`config.mk`:
```
export PLATFORM = asap7
export DESIGN_NAME = credit_sender
export DESIGN_NICKNAME = d
export VERILOG_FILES = /design/src/rtl/credit_sender.sv
export SDC_FILE = /design/constraint.sdc
export NUM_CORES = 1
export LEC_CHECK = 0
export ABC_AREA = 1
export BUFFER_PORTS_ARGS = -buffer_cell BUFx4_ASAP7_75t_R
export CAP_MARGIN = 30
export CORE_MARGIN = 2
export CORE_UTILIZATION = 25
export CORNER = WC
export DETAILED_ROUTE_END_ITERATION = 10
export GPL_TIMING_DRIVEN = 0
export HOLD_SLACK_MARGIN = 8.0
export PLACE_DENSITY = 0.49
export SLEW_MARGIN = 20
export SYNTH_ARGS = -nofsm -noshare
export SYNTH_HDL_FRONTEND = slang
export SYNTH_SLANG_ARGS = --single-unit
```
`constraint.sdc`:
```
# times in ps, capacitances in fF
create_clock -name clk -period 664 [get_ports clk]
set_input_delay 33.2 -clock clk [delete_from_list [all_inputs] [get_ports clk]]
set_output_delay 33.2 -clock clk [all_outputs]
set_load 3 [all_outputs]
```
`src/rtl/credit_sender.sv`:
```
// credit_sender: transmit end of a credit-based link.
// Words from a valid/ready source are forwarded one cycle later on a
// registered, ready-less link. Each forwarded word spends one credit, and
// the receiver returns one credit for each word it drains.
module credit_sender #(
    parameter int DATA_WIDTH  = 32,
    parameter int MAX_CREDITS = 8,
    localparam int CNT_W      = $clog2(MAX_CREDITS + 1)
) (
    input  logic                  clk,
    input  logic                  rst_n,
    input  logic                  in_valid,
    output logic                  in_ready,
    input  logic [DATA_WIDTH-1:0] in_data,
    output logic                  tx_valid,
    output logic [DATA_WIDTH-1:0] tx_data,
    input  logic                  credit_return,
    output logic [CNT_W-1:0]      credits_avail,
    output logic                  idle,
    output logic                  credit_error
);

    localparam logic [CNT_W-1:0] MAX_CNT = CNT_W'(MAX_CREDITS);
    localparam logic [CNT_W-1:0] ONE_CNT = CNT_W'(1);

    logic [CNT_W-1:0] credits_q;
    logic [CNT_W-1:0] credits_d;
    logic             accept;
    logic             overflow;

    // Acceptance depends only on the registered count, so a credit returned
    // at zero credits enables acceptance only from the following cycle.
    assign in_ready      = (credits_q != '0);
    assign accept        = in_valid && in_ready;
    assign overflow      = credit_return && !accept && (credits_q == MAX_CNT);
    assign credits_avail = credits_q;
    assign idle          = (credits_q == MAX_CNT) && !tx_valid;

    // Next credit count: spend on accept, refund on return, saturate at max.
    always_comb begin
        // NOTE: default assigned first so every path drives credits_d; no latch is inferred.
        credits_d = credits_q;
        unique case ({accept, credit_return})
            2'b10:   credits_d = credits_q - ONE_CNT;
            2'b01:   credits_d = (credits_q == MAX_CNT) ? MAX_CNT : credits_q + ONE_CNT;
            default: credits_d = credits_q;
        endcase
    end

    // Credit counter and sticky overflow flag.
    always_ff @(posedge clk or negedge rst_n) begin
        if (!rst_n) begin
            credits_q    <= MAX_CNT;
            credit_error <= 1'b0;
        end else begin
            // NOTE: non-blocking assignments keep all registers updating from pre-edge values.
            credits_q <= credits_d;
            if (overflow) begin
                credit_error <= 1'b1;
            end
        end
    end

    // Link register: one valid pulse per accepted word; data holds otherwise.
    always_ff @(posedge clk or negedge rst_n) begin
        if (!rst_n) begin
            tx_valid <= 1'b0;
            tx_data  <= '0;
        end else begin
            tx_valid <= accept;
            if (accept) begin
                tx_data <= in_data;
            end
        end
    end

endmodule

```
After elaboration in Yosys (flattened, before gate mapping). Index checks and enable logic that the tools add are counted.

Memories kept: 0. RAM bits: 0. Latch bits: 0. ROM bits: 0. Flip-flop bits (word level): 38. Word-level logic and storage cells: 19.

Add/sub/neg operators: 2. Bitwise gates (word level): 0. Multiply operators: 0. Div/mod/pow operators: 0. Magnitude comparators: 0. Muxes and demuxes: 2. Equal/unequal tests: 3. Shift operators: 0. Reductions and logical operators: 8.

Operators with widths (count): case mux 4 bit (2 select lines) (1); adder 4 x 1 -> 4 bit, second input constant (1); equality test 4 bit, second input constant (1); logical AND 1 bit (4); 2-to-1 mux 4 bit (1); nonzero test 4 bit (1); subtractor 4 x 1 -> 4 bit, second input constant (1); equality test 2 x 1 -> 1 bit, second input constant (1); equality test 2 bit, second input constant (1); zero test 1 bit (2); nonzero test 2 bit (1).

Longest topological paths before layout. Gate-level depths: netlist (run 1).

Depth after elaboration: 5. Depth in mapped cells: 7.

Worst setup path after synthesis (run 1). Ideal clock, no wire load.

Kind: reg-to-reg. Start: register credits_q[0] (netlist: credits_avail[0]). End: register tx_data[16]. Path slack: 313.3 ps. Clock period less this slack: 350.7 ps. Required time: 630.1 ps. Arrival time: 316.8 ps. Stages on the path, launching flop included: 7. Cells stage by stage: DFFASRHQNx1 -> NAND2x2 -> OAI21x1 -> BUFx6f -> INVx4 -> BUFx3 -> AO21x2.

Longest elaborated chain between the ends: 2.

Ends and longest elaborated chain: start: declaration (line 26) `logic [CNT_W-1:0] credits_q;`; start signal: assignment (line 57) `credits_q <= credits_d;`; nonzero test 4 bit (line 33) `assign in_ready = (credits_q != '0);`; logical AND 1 bit (line 34) `assign accept = in_valid && in_ready;`; end signal: assignment (line 72) `tx_data <= in_data;`; end: declaration (line 16) `output logic [DATA_WIDTH-1:0] tx_data,`.

Every way passes these cells. A chain may end at the register's enable or synchronous reset.

Worst setup path in the final report (run 1).
Start: register credits_q[0] (netlist: credits_avail[0]). End: output idle.

Longest elaborated chain between the ends: 2.

Ends and longest elaborated chain: equality test 4 bit (line 37) `assign idle = (credits_q == MAX_CNT) && !tx_valid;`; logical AND 1 bit (line 37); end: declaration (line 19) `output logic idle,`.

Every way passes these cells.

==> key figures, run 1 <==
Floorplanning
  • FP Rows: 37
  • Core ar.: 103 um^2
  • Die footprint: 207 um^2
  • Starting density of the core: 26.2%
  • Die H: 14.4 um
  • Die Wd: 14.4 um
  • IO Count: 76

Clock network
  • Setup Buffers After CTS: 0
  • Worst skew pair latency: 79 ps
  • CTS Buf Count: 5
  • CTS root buffer: BUFx2
  • H-tree Lvls: 2
  • CTS Buffer Depth: 2
  • Hold_buf cts: 39
  • Clock transition at path regs: 55 ps
  • # clock sinks: 38
  • CTS tree: done

STA
  • Worst rel slew slack: 68.8%
  • # setup viols final: 0
  • Min Hold Slack: 13.1 ps
  • Layout Skew: 8.66 ps
  • Tmin final: 443 ps
  • PnR worst setup slack: 221 ps
  • Slew Viols, Final: 0
  • RSZ-0062 raised after global routing: false
  • Maximum clock rate: 2.26 GHz
  • Fin. Hold Viols: 0
  • Setup_tns: 0 ps
  • Final worst path period share: 66.8%
  • Worst-Margin Slew: 99.9 ps

Synthesis
  • Post-synth top area share: 53.3%
  • Synth area leaders: DFFASRHQNx1 53%, AND2x2 11%, AO21x1 7.1%
  • Netlist cell types: 22
  • Synth warnings: 1
  • Seq cells post-synth: 38
  • Post-Syn Area per Cell: 0.144 um^2
  • Register area share after synthesis: 53.3%
  • Post-synthesis instance total: 188
  • Top cell type by total area after synthesis: DFFASRHQNx1
  • Synth Cell Area: 27.0 um^2

Power
  • Max VDD drop: 1.92 mV
  • PwrDens: 6830 nW/um^2
  • LEAKAGE: 0.446 uW
  • PnR Total Power: 294 uW

Detailed routing
  • DRT Wirelength: 692 um
  • Remaining DRCs: 0
  • Antenna viol nets, final: 0
  • DR pass1 iterations: 3
  • Routed wire per std cell: 1.60 um
  • Initial DRC count: 20
  • Via density: 4.88
  • Total number of vias: 2111

Critical path
  • Reg2Reg Setup Slack: 271 ps
  • Worst R2R End: tx_data[22]$_DFFE_PN0P_
  • Crit path from: credits_avail[0]$_DFFE_PN0P_
  • Worst-path maximum fanout: 5
  • CP arrival: 410 ps
  • CP endpoint: idle
  • Crit Reg-Reg Startpoint: credits_avail[0]$_DFFE_PN0P_
  • CP cell instances: NAND2x2, NOR2x1, NAND2x1, NOR2x1, BUFx4
  • Startpoint types: flip-flop
  • Setup crit end kind: output port
  • Reg2Reg Depth: 6
  • Cell mode on critical path: NOR2x1
  • CP Class: reg -> out
  • CP max stage cell: DFFASRHQNx1
  • WP data required: 631 ps
  • Crit path largest cell delay: 138 ps

Finish
  • Count of nets after finishing: 394
  • Syn-to-layout area delta: 59.2%
  • Number of antenna repair diodes: 0
  • Finished Core Util: 41.8%
  • Share of cells above drive strength 1: 53.8%

Run status
  • Status: finished clean

Place
  • PortBufs: 74
  • DP HPWL: 512 um
  • Worst slack, placed: 279 ps
  • Routability Congestion: 0.525

GRT
  • Total GRT Usage: 4.08%
  • Vias in the first global route: 2075
  • Total gr overflow: 0
  • Pin count of the biggest net entering global routing: 38
  • First-pass GRT wire length: 1090 um

Min path
  • Hold path cells: 3
  • Worst hold path type: in -> reg

Run
  • Max cap viols: 0
## cell usage after synthesis, drive strengths merged
library cell and n:
AO21 32, NAND3 1, DFFASRHQN 38, NOR2 8, XOR2 4, OAI21 6
AND2 34, NAND2 10, TIEHI 1, AOI21 3, INV 41, AND3 1
BUF 8, NOR3 1
## metrics by stage
stage | cell area (um^2) | instances
after global placement | 38.4 | 373
after detailed placement | 38.4 | 373
after floorplan | 28.6 | 225
after global routing | 43.0 | 433
after CTS | 42.1 | 420
final | 43.0 | 433
## routing by layer
layer	track usage, %	wire length [um]
M3	7.57	295
M7	0	0
M2	8.66	281
M5	1.52	46
M4	2.31	69
M6	0	0
## report_power, final
part / switching (uW) / internal (uW)
Sequential: 9.97 / 81.4
Clock: 17.0 / 16.0
Combinational: 80.9 / 88.2
Total: 108 / 186
## critical path: cells and delay by family (launching register included)
kind | cells | cell delay (ps)
simple gates | 4 | 144
flops | 1 | 138
buf+inv | 1 | 47
## cell usage in the layout, fill, tap and decap left out
master	count
NAND2x2	3
OAI21x1	6
BUFx4f	1
INVx4	1
TIEHIx1	38
BUFx6f	5
NOR2x1	8
AO21x2	10
BUFx10	1
BUFx3	1
NAND3x1	1
AOI21x1	3
BUFx8	1
NOR3x1	1
INVx1	39
AO21x1	22
NAND2x1	7
DFFASRHQNx1	38
INVx2	1
XOR2x2	2
XOR2x1	2
AND2x2	34
BUFx2	59
AND3x1	1
BUFx4	74
## flip-flops by register name, summed over array words and instances, names as in the netlist
register       cells
tx_data           32
tx_valid           1
credits_avail      4
credit_error       1
## worst min path at each step
stage                                               to  startpoint
after floorplan           credits_avail[3]$_DFFE_PN1P_       rst_n
after global placement          tx_data[9]$_DFFE_PN0P_       rst_n
after detailed placement        tx_data[9]$_DFFE_PN0P_       rst_n
after CTS                       tx_data[9]$_DFFE_PN0P_  in_data[9]
after global routing            tx_data[1]$_DFFE_PN0P_  in_data[1]
final                           tx_data[2]$_DFFE_PN0P_  in_data[2]
## kinds of logic (layout without fill, tap and decap cells)
logic type	after synthesis	count (layout)	share of synthesized area, %
simple gates	55	55	19.0
other cells	1	38	0.162
compound gates	41	41	14.8
flops	38	38	53.3
buf+inv	49	183	10.3
xor+xnor	4	4	2.48
## layout make-up
type                            instances  area [um^2]
Buffer                                  8        0.933
Clock buffer                            8        0.816
Fill cell                             556         60.0
Inverter                               41         1.85
Multi-Input combinational cell        100         9.80
Sequential cell                        38         14.4
Tap cell                               74         2.16
Tie cell                               38         1.66
Timing Repair Buffer                  126         11.4
(Power assumes the default switching activity.)
==> run 2: changes to the inputs <==
- clock period: 664 -> 445 ps (I/O delays scaled with it)
==> run 2 against run 1 <==
Compared with the run above: critical path depth did not move; count of clock-buffer cells in the layout is the same; register-to-register slack worse by 210 ps; critical path type unchanged.
==> key figures, run 2 (synthesized netlist as in run 1, its figures left out) <==
Min path
  • Worst hold path type: in -> async

Clock network
  • CTS tree: done
  • CTS Buffer Depth: 2 (unchanged)
  • # clock sinks: 38 (unchanged)
  • Worst skew pair latency: 79 ps (about the same)
  • Clock transition at path regs: 54 ps (about the same)
  • CTS Buf Count: 5 (unchanged)
  • CTS root buffer: BUFx2
  • H-tree Lvls: 2 (unchanged)

Finish
  • Count of nets after finishing: 417 (+5.8%)
  • Syn-to-layout area delta: 65.4%
  • Number of antenna repair diodes: 0 (unchanged)
  • Share of cells above drive strength 1: 56.5% (+2.8 points)
  • Seq. cell area: 14.4 um^2 (unchanged)
  • Finished Core Util: 43.4% (+1.6 points)
  • Fill count: 582 (+4.7%)
  • Largest reg by FF count: tx_data
  • Most frequent cells in the layout: 82 x BUFx2, 74 x BUFx4, 39 x INVx1, 38 x DFFASRHQNx1, 38 x TIEHIx1
  • Multi-input logic area: 9.80 um^2 (unchanged)
  • Most common cell after layout, fill and taps aside: BUFx2
  • Max reg flops: 32 (unchanged)

Run
  • Max cap viols: 0 (unchanged)

Critical path
  • WP data required: 423 ps (-208 ps)
  • Worst-path maximum fanout: 4 (-1)
  • Setup crit end kind: output port
  • Startpoint types: flip-flop
  • CP arrival: 394 ps (-16 ps)
  • Cell mode on critical path: NOR2x1
  • Crit path largest cell delay: 127 ps (-11 ps)
  • CP Class: reg -> out
  • CP cell instances: NAND2x2, NOR2x1, NAND2x1, NOR2x1, BUFx4
  • CP max stage cell: DFFASRHQNx1

GRT
  • First-pass GRT wire length: 1110 um (+1.7%)
  • Pin count of the biggest net entering global routing: 39 (+2.6%)
  • Vias in the first global route: 2181 (+5.1%)
  • Total GRT Usage: 4.11% (+0.036 points)
  • Total gr overflow: 0 (unchanged)

Power
  • Combinational power share: 58.8% (+1.2 points)
  • Int Power: 283 uW (+53%)
  • Net Sw Frac: 36.5% (-0.24 points)
  • PwrDens: 9990 nW/um^2 (+46%)
  • Psw: 163 uW (+51%)
  • Clock power frac: 11.0% (-0.2 points)
  • Sequential share of power: 30.2% (-0.9 points)
  • LEAKAGE: 0.468 uW (+5.0%)
  • Max VDD drop: 2.89 mV (+50%)

STA
  • Slew Viols, Final: 0 (unchanged)
  • Worst-Margin Slew: 98.3 ps (-1.58 ps)
  • Setup_tns: 0 ps (unchanged)
  • Maximum clock rate: 2.40 GHz
  • Layout Skew: 8.27 ps (-0.396 ps)
  • RSZ-0062 raised after global routing: false
  • Min Hold Slack: 14.5 ps (+1.46 ps)
  • Worst rel slew slack: 69.3% (+0.49 points)
  • Tmin final: 416 ps
  • Fin. Hold Viols: 0 (unchanged)
  • # setup viols final: 0 (unchanged)
  • Final worst path period share: 93.5%

Floorplanning
  • Starting density of the core: 26.2% (unchanged)
  • Die H: 14.4 um (unchanged)
  • FP Rows: 37 (unchanged)
  • Die footprint: 207 um^2 (unchanged)
  • Core ar.: 103 um^2 (unchanged)
  • Die Wd: 14.4 um (unchanged)
  • IO Count: 76 (unchanged)

Detailed routing
  • Total number of vias: 2211 (+4.7%)
  • DR pass1 iterations: 3 (unchanged)
  • DRT Wirelength: 694 um (+0.29%)
  • Routed wire per std cell: 1.52 um (-4.8%)
  • M4 Wirelength: 62 um (-10%)
  • Initial DRC count: 18 (-10%)
  • Wire length on M2: 281 um (unchanged)
  • Remaining DRCs: 0 (unchanged)
  • WL M3: 309 um (+4.7%)
  • Via density: 4.85 (-0.55%)
  • Antenna viol nets, final: 0 (unchanged)

Place
  • PortBufs: 74 (unchanged)
  • DP HPWL: 512 um (unchanged)
  • Routability Congestion: 0.525 (unchanged)

Run status
  • Status: finished clean
## run 2: path summary, 6_finish.rpt
check / startpoint / end / slack [ps] / cells past startpoint
setup / recovery: credits_avail[0]$_DFFE_PN0P_ / idle / 29 / 5
hold reg to reg: credit_error$_DFFE_PN0P_ / credit_error$_DFFE_PN0P_ / 80 / 1
max in group asynchronous: rst_n / credits_avail[3]$_DFFE_PN1P_ / 367 / 4
setup reg to reg: credits_avail[2]$_DFFE_PN0P_ / tx_data[22]$_DFFE_PN0P_ / 63 / 7
hold / removal: rst_n / tx_data[9]$_DFFE_PN0P_ / 15 / 4
min in group clk: credit_return / credits_avail[1]$_DFFE_PN0P_ / 19 / 5
## run 2: timing repair
action / 4_1_cts / 5_1_grt
hold buffers: 69 / 1
endpoints found under the setup margin: 0 / 1
setup buffers: 0 / 5
endpoints found under the hold margin: 75 / 1
## run 2: critical path, delay by kind of cell (launching register included)
kind	cells	cell delay [ps]
buffers and inverters	1	47
flip-flops	1	127
AND/OR/NAND/NOR	4	139
## run 2: layer usage
layer / vias to the layer above / global-route usage (%) / share of wire, %
M7: - / 0 / 0
M1: 901 / - / -
M5: 0 / 1.52 / 5.6
M6: 0 / 0 / 0
M4: 42 / 2.31 / 8.9
M2: 1160 / 8.57 / 40
M3: 108 / 7.80 / 45
## run 2: stage by stage
step | power, uW | setup WS, ps | instances | instance area [um^2]
after global routing | 469 | 0.338 | 456 | 44.7
after detailed placement | 390 | 60.1 | 373 | 38.4
after floorplan | 305 | 94.3 | 225 | 28.6
final | 447 | 29.1 | 456 | 44.7
after CTS | 449 | 3.43 | 450 | 44.3
after global placement | 389 | 59.6 | 373 | 38.4
## run 2: cell type report
type / count / share of cell area [%]
flip-flops and latches: 38 / 32.2
well taps: 74 / 4.83
plain buffers: 8 / 2.09
clock buffers: 8 / 1.83
multi-input cells: 100 / 21.9
repair buffers: 149 / 29.3
tie cells: 38 / 3.72
inverters: 41 / 4.14
## run 2: power groups by stage
stage	clock network, uW	logic (uW)	registers, uW
finish	49.2	262	135
global route	53.1	279	137
CTS	51.5	261	137
detailed placement	0	251	139
global placement	0	250	139
floorplan	0	167	138
